$ cat src/rtl/photo_downscaler.sv
// Collapses a 320x240 thresholded photo into 40x30 cells: one cell per 8x8 block,
// set when the block holds at least BLOCK_THRESH black pixels. Optional macro: PHOTO_DOWNSCALER_STATS_EN.
module photo_downscaler #(
    parameter int BLOCK_THRESH = 32,
    parameter int FRAME_ROWS   = 240
) (
    input  logic         clk_in,
    input  logic         reset_n_in,
    input  logic         start_in,
    input  logic         row_valid_in,
    input  logic [319:0] row_in,
    output logic         row_valid_out,
    output logic [39:0]  row_out,
    output logic [4:0]   row_idx_out,
    output logic         busy_out,
`ifdef PHOTO_DOWNSCALER_STATS_EN
    output logic         done_out,
    output logic [10:0]  black_cells_out
`else
    output logic         done_out
`endif
);

    localparam int          NBLK     = 40;
    localparam logic [7:0]  THRESH_L = 8'(BLOCK_THRESH);
    localparam logic [7:0]  LAST_ROW = 8'(FRAME_ROWS - 1);

    typedef enum logic [1:0] {
        S_IDLE  = 2'd0,
        S_ACCUM = 2'd1,
        S_FLUSH = 2'd2
    } state_t;

    function automatic logic [3:0] popcount8(input logic [7:0] v);
        logic [3:0] c;
        c = '0;
        for (int i = 0; i < 8; i++) c = c + {3'b000, v[i]};
        return c;
    endfunction

    state_t      state_q, state_d;
    logic [1:0]  sync_q;
    logic [7:0]  row_cnt_q;
    logic [2:0]  sub_q;
    logic [6:0]  acc_q [NBLK];
    logic [39:0] row_out_q;
    logic        row_valid_q;
    logic [4:0]  row_idx_q;
    logic        done_q, done_d;

    logic [3:0]  pc   [NBLK];
    logic [7:0]  sum  [NBLK];
    logic [39:0] cell_bits;
    logic        start_go;
    logic        accept;
    logic        emit;

    // Reset releases asynchronously-asserted but is only trusted once two clean edges have passed.
    always_ff @(posedge clk_in or negedge reset_n_in) begin
        if (!reset_n_in) sync_q <= 2'b00;
        else             sync_q <= {sync_q[0], 1'b1};
    end

    assign start_go = start_in && sync_q[1];
    assign accept   = (state_q == S_ACCUM) && row_valid_in && !start_in;
    assign emit     = accept && (sub_q == 3'd7);

    genvar gi;
    generate
        for (gi = 0; gi < NBLK; gi++) begin : g_block
            assign pc[gi]        = popcount8(row_in[8*gi +: 8]);
            assign sum[gi]       = {1'b0, acc_q[gi]} + {4'b0000, pc[gi]};
            assign cell_bits[gi] = (sum[gi] >= THRESH_L);
        end
    endgenerate

    always_ff @(posedge clk_in or negedge reset_n_in) begin
        if (!reset_n_in) state_q <= S_IDLE;
        else             state_q <= state_d;
    end

    always_comb begin
        state_d = state_q;
        done_d  = 1'b0;
        case (state_q)
            S_IDLE: begin
                if (start_go) state_d = S_ACCUM;
            end
            S_ACCUM: begin
                if (start_go)                              state_d = S_ACCUM;
                else if (accept && (row_cnt_q == LAST_ROW)) state_d = S_FLUSH;
            end
            S_FLUSH: begin
                if (start_go) begin
                    state_d = S_ACCUM;
                end else begin
                    state_d = S_IDLE;
                    done_d  = 1'b1;
                end
            end
            default: state_d = S_IDLE;
        endcase
    end

    always_ff @(posedge clk_in or negedge reset_n_in) begin
        if (!reset_n_in) begin
            row_cnt_q   <= '0;
            sub_q       <= '0;
            row_out_q   <= '0;
            row_valid_q <= 1'b0;
            row_idx_q   <= '0;
            done_q      <= 1'b0;
            for (int i = 0; i < NBLK; i++) acc_q[i] <= '0;
        end else begin
            row_valid_q <= emit;
            done_q      <= done_d;
            if (start_go) begin
                row_cnt_q <= '0;
                sub_q     <= '0;
                for (int i = 0; i < NBLK; i++) acc_q[i] <= '0;
            end else if (accept) begin
                row_cnt_q <= row_cnt_q + 8'd1;
                sub_q     <= sub_q + 3'd1;
                // The eighth row of a block folds straight into the decision, so the sum never exceeds 64.
                for (int i = 0; i < NBLK; i++) acc_q[i] <= emit ? 7'd0 : sum[i][6:0];
            end
            if (emit) begin
                row_out_q <= cell_bits;
                row_idx_q <= row_cnt_q[7:3];
            end
        end
    end

    assign row_valid_out = row_valid_q;
    assign row_out       = row_out_q;
    assign row_idx_out   = row_idx_q;
    assign busy_out      = (state_q == S_ACCUM);
    assign done_out      = done_q;

`ifdef PHOTO_DOWNSCALER_STATS_EN
    logic [10:0] black_q;
    logic [5:0]  emit_ones;

    always_comb begin
        emit_ones = '0;
        for (int i = 0; i < NBLK; i++) emit_ones = emit_ones + {5'b00000, cell_bits[i]};
    end

    always_ff @(posedge clk_in or negedge reset_n_in) begin
        if (!reset_n_in)   black_q <= '0;
        else if (start_go) black_q <= '0;
        else if (emit)     black_q <= black_q + {5'b00000, emit_ones};
    end

    assign black_cells_out = black_q;
`endif

endmodule
$ cat config.mk
export PLATFORM = asap7
export DESIGN_NAME = photo_downscaler
export DESIGN_NICKNAME = d
export VERILOG_FILES = /design/src/rtl/photo_downscaler.sv
export SDC_FILE = /design/constraint.sdc
export NUM_CORES = 1
export LEC_CHECK = 0
export ABC_AREA = 1
export BUFFER_PORTS_ARGS = -buffer_cell BUFx4_ASAP7_75t_R
export CAP_MARGIN = 40
export CELL_PAD_IN_SITES_DETAIL_PLACEMENT = 0
export CELL_PAD_IN_SITES_GLOBAL_PLACEMENT = 2
export CORE_ASPECT_RATIO = 0.9
export CORE_UTILIZATION = 43
export CORNER = TC
export CTS_BUF_LIST = BUFx4_ASAP7_75t_R
export DETAILED_ROUTE_END_ITERATION = 8
export PLACE_DENSITY_LB_ADDON = 0.1
export SETUP_SLACK_MARGIN = 20.0
export SYNTH_ARGS = -nofsm -noshare
export SYNTH_HDL_FRONTEND = slang
export SYNTH_SLANG_ARGS = --single-unit
$ cat constraint.sdc
# times in ps, capacitances in fF
create_clock -name clk_in -period 1390 [get_ports clk_in]
set_input_delay 278 -clock clk_in [delete_from_list [all_inputs] [get_ports clk_in]]
set_output_delay 278 -clock clk_in [all_outputs]
set_load 0.5 [all_outputs]
After elaboration in Yosys (flattened, before gate mapping). Index checks and enable logic that the tools add are counted.

Flip-flop bits (word level): 342. Input port bits: 324.

$add $sub $neg: 322. Order comparisons: 40. Eq/ne operators: 6. Muxes and demuxes: 53. Reduce and logical (&&, ||, !) cells: 9.

Operators with widths (count): $add 4x1->4 (160); $mux 280 (2); $add 7x4->8 (40); $ge 8x6->1 const B (40); $mux 7 (40); $add 3x1->4 (40); $add 2x1->3 (40); $add 1x1->2 (40); $mux 8 (2); $add 8x1->8 const B (1); $eq 8x8->1 const B (1); $mux 2 (3); $mux 3 (2); $pmux 2 s3 (1); $logic_and 1x1->1 (5); $add 3x1->3 const B (1); $eq 3x3->1 const B (1); $mux 1 (3); $ne 3x1->1 const B (1); $eq 2x1->1 const B (1); $eq 2x2->1 const B (1); $logic_not 2->1 (1); $ne 2x2->1 const B (1); $reduce_and 2->1 (1); other kinds (2) (2).

Logic depth before layout (Yosys ltp). Gate-level depths: netlist of run 1.

Depth after elaboration: 11. Mapped depth: 16. Depth with buffers taken out: 16.

Worst setup path after synthesis of run 1. No wires, ideal clock.

Kind: input to register. From: input port row_in[49]. To: register acc_q[237] (netlist name). Arrival time: 701.1 ps. Data required time: 1368.1 ps. Setup slack: 667.1 ps. Cell stages on the path: 14. Buffers on the path: 0. Cell sequence: INVx1 FAx1 FAx1 INVx1 FAx1 INVx1 FAx1 INVx1 FAx1 NOR2x1 OAI21x1 NOR2x1 AND3x1 NOR2x1.

Cells in the longest elaborated chain, start to end: 11.

Ends and longest elaborated chain: start: declaration (RTL line 11) `input logic [319:0] row_in,`; $add 1x1->2 (RTL line 37) `for (int i = 0; i < 8; i++) c = c + {3'b000, v[i]};`; $add 2x1->3 (RTL line 37); $add 3x1->4 (RTL line 37); $add 4x1->4 (4 in series) (RTL line 37); $add 7x4->8 (RTL line 72) `assign sum[gi] = {1'b0, acc_q[gi]} + {4'b0000, pc[gi]};`; $mux 7 (RTL line 125) `for (int i = 0; i < NBLK; i++) acc_q[i] <= emit ? 7'd0 : sum[i][6:0];`; $mux 280 (RTL line 121) `end else if (accept) begin`; $mux 280 (RTL line 117) `if (start_go) begin`; end: declaration (RTL line 45) `logic [6:0] acc_q [NBLK];`.

Every way passes these cells. The select of a mux whose other input is x is not followed. A chain may end at the register's enable or synchronous reset.

Worst setup path after layout of run 1.
From: input port start_in. To: register acc_q[256] (netlist name).

Cells in the longest elaborated chain, start to end: 6. Elaborated cells on any way between the ends: 8.

Ends and longest elaborated chain: start: declaration (RTL line 9) `input logic start_in,`; $logic_not 1->1 (RTL line 65) `assign accept = (state_q == S_ACCUM) && row_valid_in && !start_in;`; $logic_and 1x1->1 (RTL line 65); $logic_and 1x1->1 (RTL line 66) `assign emit = accept && (sub_q == 3'd7);`; $mux 7 (RTL line 125); $mux 280 (RTL line 121); $mux 280 (RTL line 117).

Parallel ways exist; a longest one is shown, timed or not. The select of a mux whose other input is x is not followed.

==> summary.md, run 1 <==
| Metric | Value |
|---|---|
| Global-route total usage across every layer | `a little under a tenth` |
| Synth-to-Final Area Change | `15.4%` |
| Sequential cell area fraction in the yosys report | `29.7%` |
| Standard cell with the maximum stage delay on the critical path | `NOR2x2_ASAP7_75t_R` |
| TritonCTS clock tree | `built` |
| Routed Wire Length | `8.94 mm` |
| Placed Cells | `about 4,300` |
| Most used DFF post-synth | `DFFASRHQNx1_ASAP7_75t_R` |
| Element type at the critical path end | `flip-flop` |
| Slew at the pin closest to its max-slew limit | `243 ps` |
| Worst rel slew slack | `24.2%` |
| Core outline area | `1010 um^2` |
| Post-CTS Repair Setup Buffers | `0` |
| Power Dens Cells | `3700 nW/um^2` |
| Max-slew violation total from the final report | `0` |
| Leakage | `0.346 uW` |
| Post-CTS Hold Buffers | `0` |
| Antenna fix cells | `0` |
| Hold violation total from the final report | `0` |
| Fmax achieved | `around 1300 MHz` |
| Die Outline Area | `around 1100 um^2` |
| Avg Inst Size Synth | `0.129 um^2` |
| Sum of overflow across all layers after global routing | `0` |
| Vias | `29,800` |
| WHS Endpoint | `sync_q[1]` |
| Startpoint types | `input port` |
| Global placement routability congestion | `0.558` |
| Worst hold-check path type | `reg2reg` |
| Max rail drop VDD | `870 uV` |
| Clock root buffer | `BUFx4_ASAP7_75t_R` |
| Post-synthesis cell type with the largest combined area | `DFFASRHQNx1_ASAP7_75t_R` |
| Crit path required time | `~1500 ps` |
| Number of port buffers | `371` |
| Number of violations reported at the end of detailed-routing iteration 0 | `roughly 480` |
| Max Root-Sink Buffers | `3` |
| Post-detailed-route DRC marker count | `0` |
| Number of synthesized register bits | `342` |
| H-tree level count | `3` |
| Pin count of the biggest net entering global routing | `roughly 150` |
| Clock buffers created by TritonCTS | `70` |
| Cell variety after synth | `41` |
| Launch instance of the worst register-to-register path | `state_q[1]` |
| IO Count | `372` |
| Number of cells upsized or downsized after cts | `0` |
| Setup TNS | `0 ps` |
| Yosys warning count | `1` |
| Min-delay src | `sync_q[0]` |
| Final ANT Viol Nets | `0` |
| Initial core utilization | `between 40% and 50%` |
| Reg2Reg Depth | `9` |
| Max Clock Skew | `6.66 ps` |
| First-pass GRT wire length | `14.4 mm` |
| Clock slew seen by the registers of the worst setup and hold paths | `17 ps` |
| Count of cells along the worst hold path | `1` |
| CP Cell Sequence | `BUFx4 > INVx1 > AND3x4 > AND2x2 > NOR2x2 > BUFx3 > BUFx16f > NAND2x1 > NOR2x1` |
| Detailed-route vias per instance | `6.75` |
| Count of placed standard cells in the final layout, fillers left out | `4,415` |
| Setup Viol. Count Final | `0` |
| Area of the mapped netlist | `436 um^2` |
| Proportion of register bits with asynchronous set or reset after synthesis | `100%` |
| Reg-to-Reg End | `acc_q[256]` |
| Instance count of the mapped netlist | `between 3,000 and 4,000` |
| Placed wire-length estimate after detailed placement | `6.47 mm` |
| Die boundary width | `35.6 um` |
| Pre-antenna DRT Iters | `4` |
| Die height | `32.2 um` |
| Worst-case hold slack | `47.0 ps` |
| Row count | `111` |
| Sink count of the clock tree | `~340` |
| Shortest clock period the worst path allows after layout | `roughly 750 ps` |
| Area share of the largest cell type after synthesis | `a little under 30%` |
| Vias in the first global route | `28,100` |
| Share of the cycle needed by the critical path after routing | `53.7%` |
| Crit-path max FO | `60` |
| Reg-to-reg setup timing slack | `between 700 and 800 ps` |
| Number of nets at the end of the flow | `about 4,600` |
| RSZ-0062 raised after global routing | `false` |
| Arrival time at the worst endpoint | `841 ps` |
| Max-cap violations | `0` |
| Type of the worst setup path | `in2reg` |
| Outcome | `completed` |
| Per-cell routed wire length | `approximately 2.0 um` |
| Ratio of cells with drive above 1 in the final layout | `21.3%` |
| Max stage delay on crit path | `119 ps` |
| Skew-Pair Late Insertion Delay | `105 ps` |
| Largest cells by area after synthesis | `DFFASRHQNx1_ASAP7_75t_R (30%), FAx1_ASAP7_75t_R (9.9%), OAI21x1_ASAP7_75t_R (7.3%), INVx1_ASAP7_75t_R (7.3%), XOR2x2_ASAP7_75t_R (6.3%)` |
-- layer usage --
layer	GRT usage, %	wire [um]	vias up
M7	0	0	-
M6	0	0	0
M5	2.13	335	0
M4	2.34	627	315
M3	18.5	4200	1255
M2	24.2	3780	16900
M1	-	-	11300
-- cell usage after synthesis (all sizes together) (19+ instances only) --
| master | number |
|---|---|
| AND3 | 96 |
| OR2 | 19 |
| NAND2 | 317 |
| AOI21 | 211 |
| DFFASRHQN | 342 |
| AO32 | 41 |
| XOR2 | 172 |
| XNOR2 | 24 |
| NOR2 | 312 |
| FA | 212 |
| OR3 | 87 |
| OAI22 | 117 |
| BUF | 93 |
| OA21 | 35 |
| AO21 | 67 |
| INV | 736 |
| NOR3 | 48 |
| NAND3 | 43 |
| OAI21 | 275 |
| AND2 | 91 |
-- how the worst max path moves through the flow --
stage	slack, ps	to	cells after the start	startpoint
floorplan	667	acc_q[237]	14	row_in[49]
global placement	536	acc_q[256]	8	start_in
detailed placement	547	acc_q[256]	9	start_in
CTS	659	acc_q[256]	9	start_in
global route	634	acc_q[256]	9	start_in
finish	643	acc_q[256]	9	start_in
-- per-stage QoR --
step / area, um^2 / util, % / setup WS [ps] / total power (uW)
final: 504 / 50.1 / 643 / 1860
after global routing: 504 / 50.1 / 634 / 1960
after CTS: 503 / 50.0 / 659 / 1880
after detailed placement: 492 / 49.0 / 547 / 1630
after global placement: 490 / 48.8 / 536 / 1630
after floorplan: 451 / - / 667 / 1510
-- cell type report --
cell class / count / area (um^2)
inverter: 736 / 32.5
tie: 343 / 15.0
tap: 278 / 8.11
clock inverter: 11 / 0.642
timing repair buffer: 391 / 42.0
fill: 5672 / 501
sequential: 342 / 130
multi-input combinational: 2217 / 266
clock buffer: 97 / 9.90
-- power breakdown --
group	switching, uW	total [uW]	internal [uW]	leakage, uW
Clock	116	241	125	0.0121
Combinational	714	1210	493	0.281
Sequential	87.9	417	329	0.0523
-- kinds of logic (layout without fill, tap and decap cells) --
logic type	after synthesis	after routing	share of synthesized area [%]
XOR/XNOR	196	196	7.22
AND/OR/NAND/NOR	1025	1025	22.4
buffers and inverters	829	1235	9.36
AO/OA/AOI/OAI	768	768	20.9
other	1	343	0.0100
adder cells (fa/ha/maj)	228	228	10.4
flip-flops	342	342	29.7
-- registers in the layout, summed over array words and instances (netlist names) --
register and count:
acc_q 280, row_out 40, row_cnt_q 8, row_idx_out 5
sub_q 3, state_q 2, sync_q 2, done_out 1
row_valid_out 1
-- critical path, delay by kind of cell --
kind | cells | cell delay (ps)
simple gates | 5 | 357
buf+inv | 4 | 151
-- cells in the final DEF (no fill, tap or decap), types with 3 or more instances in the layout --
master and count:
OA21x2_ASAP7_75t_R 35, OR3x1_ASAP7_75t_R 87, MAJx2_ASAP7_75t_R 16, OAI21x1_ASAP7_75t_R 275
TIEHIx1_ASAP7_75t_R 343, NOR3x1_ASAP7_75t_R 43, BUFx24_ASAP7_75t_R 4, NAND2x1_ASAP7_75t_R 315
INVx2_ASAP7_75t_R 20, OA211x2_ASAP7_75t_R 4, NOR2x1_ASAP7_75t_R 305, AOI22x1_ASAP7_75t_R 10
XNOR2x2_ASAP7_75t_R 19, BUFx4_ASAP7_75t_R 467, NOR3x2_ASAP7_75t_R 5, NOR2x2_ASAP7_75t_R 7
BUFx3_ASAP7_75t_R 11, AOI21x1_ASAP7_75t_R 211, NAND3x1_ASAP7_75t_R 43, DFFASRHQNx1_ASAP7_75t_R 342
INVx1_ASAP7_75t_R 723, OR2x2_ASAP7_75t_R 19, AOI211x1_ASAP7_75t_R 5, FAx1_ASAP7_75t_R 212
AND3x1_ASAP7_75t_R 95, AND2x2_ASAP7_75t_R 90, BUFx16f_ASAP7_75t_R 3, OR4x1_ASAP7_75t_R 11
AO32x1_ASAP7_75t_R 41, AO21x1_ASAP7_75t_R 67, XNOR2x1_ASAP7_75t_R 5, XOR2x2_ASAP7_75t_R 172
OAI22x1_ASAP7_75t_R 117
No activity file was read; power rests on OpenSTA's default activity.
==> inputs of run 2 (changes only) <==
Settings changed: CORE_UTILIZATION 43 to 36.
Clock period 1390 ps to 605 ps, I/O delays scaled along.
==> summary.md, run 2 (same netlist as run 1, synthesis figures left out) <==
| Metric | Value |
|---|---|
| Outcome | `completed` |
| P_int | `2290 uW` |
| Vias | `30,200` |
| Clock buffers created by TritonCTS | `71` |
| Pin count of the biggest net entering global routing | `76` |
| Final ANT Viol Nets | `0` |
| Register share of total power | `21.6%` |
| Core outline area | `roughly 1200 um^2` |
| Endpoint of the worst setup timing path | `acc_q[104]` |
| Max rail drop VDD | `between 3000 and 4000 uV` |
| Crit-path max FO | `6` |
| Slew at the pin closest to its max-slew limit | `around 280 ps` |
| TritonCTS clock tree | `built` |
| Die height | `35.0 um` |
| Global placement routability congestion | `around 0.54` |
| Initial core utilization | `36.1%` |
| Row count | `122` |
| Skew-Pair Late Insertion Delay | `around 110 ps` |
| Post-detailed-route DRC marker count | `0` |
| Origin of the worst setup path | `row_in[201]` |
| Worst hold-check path type | `in2async` |
| Number of flip-flops under the largest register name | `280` |
| Post-CTS Hold Buffers | `0` |
| Pre-antenna DRT Iters | `4` |
| Antenna fix cells | `0` |
| Fmax achieved | `about 1900 MHz` |
| Max-cap violations | `0` |
| Worst setup margin | `70.5 ps` |
| Power consumption | `4440 uW` |
| Max Root-Sink Buffers | `3` |
| Post-CTS Repair Setup Buffers | `0` |
| Clock slew seen by the registers of the worst setup and hold paths | `approximately 15 ps` |
| Launch instance of the worst register-to-register path | `acc_q[98]` |
| Power Dens Cells | `8630 nW/um^2` |
| Number of cells upsized or downsized after cts | `0` |
| H-tree level count | `3` |
| Worst rel slew slack | `11.8%` |
| Final Util | `42.5%` |
| Arrival time at the worst endpoint | `620 ps` |
| Global-route total usage across every layer | `8.52%` |
| Shortest clock period the worst path allows after layout | `535 ps` |
| Most common cell after layout, fill and taps aside | `INVx1_ASAP7_75t_R` |
| Part of the total power dissipated in combinational logic | `65.4%` |
| Number of violations reported at the end of detailed-routing iteration 0 | `between 400 and 500` |
| Max-slew violation total from the final report | `0` |
| Max Clock Skew | `8.31 ps` |
| Placed wire-length estimate after detailed placement | `7.04 mm` |
| Reg2Reg Depth | `14` |
| Type of the worst setup path | `in2reg` |
| Clock root buffer | `BUFx4_ASAP7_75t_R` |
| Register with the most flip-flops | `acc_q` |
| NetSw | `between 2000 and 2500 uW` |
| Per-cell routed wire length | `2.08 um` |
| Reg-to-reg setup timing slack | `134 ps` |
| Sink count of the clock tree | `342` |
| Sum of overflow across all layers after global routing | `0` |
| Switching portion of total power | `around 48%` |
| Reg-to-Reg End | `row_out[25]` |
| Number of nets at the end of the flow | `between 4,000 and 5,000` |
| Worst-case hold slack | `a little over 30 ps` |
| Vias in the first global route | `around 29,000` |
| RSZ-0062 raised after global routing | `false` |
| Share of the cycle needed by the critical path after routing | `88.3%` |
| Setup Slack @ Placement | `-38.9 ps` |
| Die boundary width | `38.7 um` |
| Leakage | `0.358 uW` |
| Clock share of power | `~13%` |
| Die Outline Area | `1360 um^2` |
| Setup Viol. Count Final | `0` |
| Hold violation total from the final report | `0` |
| Routed Wire Length | `9.49 mm` |
| Element type at the critical path end | `flip-flop` |
| IO Count | `372` |
| Detailed-route vias per instance | `6.62` |
| Number of port buffers | `371` |
| Ratio of cells with drive above 1 in the final layout | `23.6%` |
| First-pass GRT wire length | `~15 mm` |
| Startpoint types | `input port` |
| Synth-to-Final Area Change | `17.7%` |
| Crit path required time | `691 ps` |
| Most frequent cells in the layout | `INVx1_ASAP7_75t_R (723), BUFx4_ASAP7_75t_R (468), TIEHIx1_ASAP7_75t_R (343)` |
-- run 2: cell count changes in the layout (fill, tap and decap cells not counted) --
cell                 previous run  this run
INVx3_ASAP7_75t_R               2         6
BUFx6f_ASAP7_75t_R              1         9
BUFx2_ASAP7_75t_R               0         1
BUFx16f_ASAP7_75t_R             3         2
BUFx4_ASAP7_75t_R             467       468
BUFx10_ASAP7_75t_R              2         3
INVx2_ASAP7_75t_R              20        28
BUFx3_ASAP7_75t_R              11       114
BUFx24_ASAP7_75t_R              4         0
-- run 2: final cells by class --
| cell class | instances | area [um^2] |
|---|---|---|
| Fill cell | 6451 | 694 |
| Multi-Input combinational cell | 2217 | 266 |
| Sequential cell | 342 | 130 |
| Timing Repair Buffer | 499 | 50.4 |
| Inverter | 736 | 32.5 |
| Tie cell | 343 | 15.0 |
| Clock buffer | 98 | 10.0 |
| Tap cell | 306 | 8.92 |
| Clock inverter | 23 | 1.40 |
-- run 2: how the worst min path moves through the flow --
stage                     startpoint          to  slack (ps)  cells after the start
final                     reset_n_in  acc_q[217]          31                      2
after global routing      reset_n_in  acc_q[217]          16                      2
after CTS                 reset_n_in  acc_q[217]           1                      1
after detailed placement   sync_q[0]   sync_q[1]          47                      1
after global placement     sync_q[0]   sync_q[1]          47                      1
after floorplan            sync_q[0]   sync_q[1]          47                      1
-- run 2: per-stage QoR --
stage | std cells | setup TNS (ps) | cell area (um^2)
floorplan | 3731 | 0 | 451
finish | 4564 | 0 | 514
global route | 4564 | 0 | 514
detailed placement | 4442 | -1164 | 502
global placement | 4440 | -998 | 502
CTS | 4563 | 0 | 514
-- run 2: routing by layer --
metal,share of wire (%),GRT usage [%],routed length [um]
M6,0,0,0
M2,44,21.9,4220
M5,3.6,1.94,339
M7,0,0,0
M4,6.8,2.27,648
M3,45,15.9,4280
-- run 2: power by group through the flow --
stage,Combinational [uW],Clock (uW),Sequential (uW)
4_1_cts,2930,590,962
3_3_place_gp,2920,0,976
5_1_grt,3070,622,977
3_5_place_dp,2920,0,974
2_1_floorplan,2520,0,937
6_report,2900,574,960
-- run 2: worst max-delay path, stage by stage --
cell                 delay, ps
BUFx4_ASAP7_75t_R           19
INVx1_ASAP7_75t_R           12
FAx1_ASAP7_75t_R            86
FAx1_ASAP7_75t_R           106
INVx1_ASAP7_75t_R           20
FAx1_ASAP7_75t_R            44
INVx1_ASAP7_75t_R           17
FAx1_ASAP7_75t_R            29
INVx1_ASAP7_75t_R           22
FAx1_ASAP7_75t_R            30
INVx1_ASAP7_75t_R           16
NAND2x1_ASAP7_75t_R         19
NAND2x1_ASAP7_75t_R         16
NAND3x1_ASAP7_75t_R         26
NOR3x1_ASAP7_75t_R          19
NOR2x1_ASAP7_75t_R          16
==> inputs of run 3 (changes only) <==
Settings changed: BUFFER_PORTS_ARGS -buffer_cell BUFx4_ASAP7_75t_R to not set, CORE_UTILIZATION 36 to 39, DONT_BUFFER_PORTS set to 1, GPL_TIMING_DRIVEN set to 0.
==> summary.md, run 3 (same netlist as run 1, synthesis figures left out) <==
| Metric | Value |
|---|---|
| Register with the most flip-flops | `acc_q` |
| Setup TNS | `0 ps` |
| Most common cell after layout, fill and taps aside | `INVx1_ASAP7_75t_R` |
| Per-cell routed wire length | `2.65 um` |
| First-pass GRT wire length | `16.5 mm` |
| IO Count | `between 300 and 400` |
| Number of violations reported at the end of detailed-routing iteration 0 | `626` |
| Shortest clock period the worst path allows after layout | `545 ps` |
| TritonCTS clock tree | `built` |
| Ratio of cells with drive above 1 in the final layout | `15.6%` |
| Sum of overflow across all layers after global routing | `0` |
| Die boundary width | `37.3 um` |
| Row count | `approximately 120` |
| Power consumption | `4290 uW` |
| Power Dens Cells | `between 9000 and 10,000 nW/um^2` |
| Switching portion of total power | `49.7%` |
| Clock share of power | `13.4%` |
| CP delay by family, top | `adder cells` |
| Crit-path max FO | `4` |
| Crit path required time | `688 ps` |
| Die height | `33.7 um` |
| Arrival time at the worst endpoint | `628 ps` |
| Slew at the pin closest to its max-slew limit | `299 ps` |
| Post-CTS Repair Setup Buffers | `0` |
| Origin of the worst setup path | `row_in[161]` |
| Standard cell with the maximum stage delay on the critical path | `FAx1_ASAP7_75t_R` |
| Max Root-Sink Buffers | `3` |
| Type of the worst setup path | `in2reg` |
| Sink count of the clock tree | `342` |
| Launch instance of the worst register-to-register path | `acc_q[133]` |
| Vias | `30,200` |
| Startpoint types | `input port` |
| H-tree level count | `3` |
| Die Outline Area | `1260 um^2` |
| Element type at the critical path end | `flip-flop` |
| Max-slew violation total from the final report | `0` |
| Max rail drop VDD | `2250 uV` |
| Number of flip-flops under the largest register name | `280` |
| Skew-Pair Late Insertion Delay | `around 110 ps` |
| Vias in the first global route | `28,600` |
| Part of the total power dissipated in combinational logic | `~65%` |
| P_int | `roughly 2200 uW` |
| Post-detailed-route DRC marker count | `0` |
| Reg2Reg Depth | `12` |
| Fmax achieved | `1840 MHz` |
| Core outline area | `between 1000 and 1500 um^2` |
| Leakage | `0.305 uW` |
| Number of port buffers | `0` |
| Clock slew seen by the registers of the worst setup and hold paths | `19 ps` |
| Final ANT Viol Nets | `0` |
| Number of nets at the end of the flow | `4,351` |
| Setup Viol. Count Final | `0` |
| RSZ-0062 raised after global routing | `false` |
| Antenna fix cells | `0` |
| Share of the cycle needed by the critical path after routing | `90.0%` |
| Pin count of the biggest net entering global routing | `128` |
| Routed Wire Length | `11.0 mm` |
| Worst hold-check path type | `in2async` |
| Worst-case hold slack | `17.4 ps` |
| Most frequent cells in the layout | `INVx1_ASAP7_75t_R (724), TIEHIx1_ASAP7_75t_R (343), DFFASRHQNx1_ASAP7_75t_R (342)` |
| Number of buffer and inverter instances along the worst setup path | `4` |
| Routed length on M3 | `5.41 mm` |
| Clock root buffer | `BUFx4_ASAP7_75t_R` |
| CP Cell Sequence | `INVx1 > FAx1 > FAx1 > INVx1 > FAx1 > INVx1 > FAx1 > INVx1 > FAx1 > OR3x1 > AOI21x1 > XOR2x2 > OAI21x1` |
| Max-cap violations | `0` |
| Register share of total power | `22.1%` |
| Pre-antenna DRT Iters | `4` |
| Reg-to-reg setup timing slack | `98 ps` |
| Initial core utilization | `39.2%` |
| Most used cell along the critical path | `FAx1_ASAP7_75t_R` |
| Outcome | `completed` |
| Sum of routed wire segments on M2 | `4.31 mm` |
| M4 wirelength from detailed routing | `851 um` |
| Global-route total usage across every layer | `10.5%` |
| Global placement routability congestion | `0.570` |
| NetSw | `2130 uW` |
| Hold violation total from the final report | `0` |
| Detailed-route vias per instance | `between 7 and 8` |
| Max stage delay on crit path | `98 ps` |
| Max Clock Skew | `roughly 7.5 ps` |
| Reg-to-Reg End | `acc_q[139]` |
| Clock buffers created by TritonCTS | `73` |
| Post-CTS Hold Buffers | `4` |
| Worst rel slew slack | `6.49%` |
| Placed wire-length estimate after detailed placement | `approximately 8.2 mm` |
| Synth-to-Final Area Change | `8.47%` |
## run 3: cell count changes in the layout (fill, tap and decap cells not counted), sizes merged
cell,change
INV,-10
BUF,-392
## run 3: worst max path at each step
stage / slack, ps / to / cells after the start
2_1_floorplan: 39 / acc_q[237] / 14
3_3_place_gp: -41 / acc_q[139] / 13
4_1_cts: 72 / acc_q[237] / 14
3_5_place_dp: -48 / acc_q[237] / 14
5_1_grt: 56 / acc_q[237] / 14
6_report: 60 / acc_q[139] / 13
## run 3: worst reg2reg max path, delay by kind of cell (launching register included)
family | cells | stage delay [ps]
fa+ha+maj | 4 | 228
buf+inv | 4 | 90
flops | 1 | 64
simple gates | 1 | 44
xor+xnor | 1 | 29
compound gates | 2 | 28
## run 3: layout make-up
| type | count | area, um^2 |
|---|---|---|
| Inverter | 736 | 32.4 |
| Clock buffer | 103 | 10.5 |
| Clock inverter | 13 | 0.758 |
| Sequential cell | 342 | 130 |
| Buffer | 93 | 8.44 |
| Timing Repair Buffer | 9 | 2.22 |
| Tie cell | 343 | 15.0 |
| Tap cell | 293 | 8.54 |
| Multi-Input combinational cell | 2217 | 266 |
| Fill cell | 5717 | 639 |
## run 3: metrics by stage
stage,util (%),worst slack (ps),instances,cell area [um^2]
3_3_place_gp,41.4,-41.1,4024,460
6_report,42.6,60.3,4149,473
5_1_grt,42.6,56.4,4149,473
4_1_cts,42.5,71.6,4146,473
3_5_place_dp,41.4,-48.4,4026,461
2_1_floorplan,-,39.1,3731,451
## run 3: per-layer routing
metal / vias up / GRT usage [%] / share of wire, %
M1: 10800 / - / -
M7: - / 0 / 0
M2: 17500 / 24.7 / 39
M5: 0 / 2.46 / 3.7
M3: 1501 / 21.6 / 49
M6: 0 / 0 / 0
M4: 376 / 2.76 / 7.8
## run 3: power groups by stage
| stage | logic [uW] | clock network, uW | registers, uW |
|---|---|---|---|
| 2_1_floorplan | 2520 | 0 | 937 |
| 3_3_place_gp | 2720 | 0 | 956 |
| 3_5_place_dp | 2760 | 0 | 958 |
| 4_1_cts | 2780 | 594 | 946 |
| 5_1_grt | 2920 | 625 | 960 |
| 6_report | 2770 | 576 | 946 |
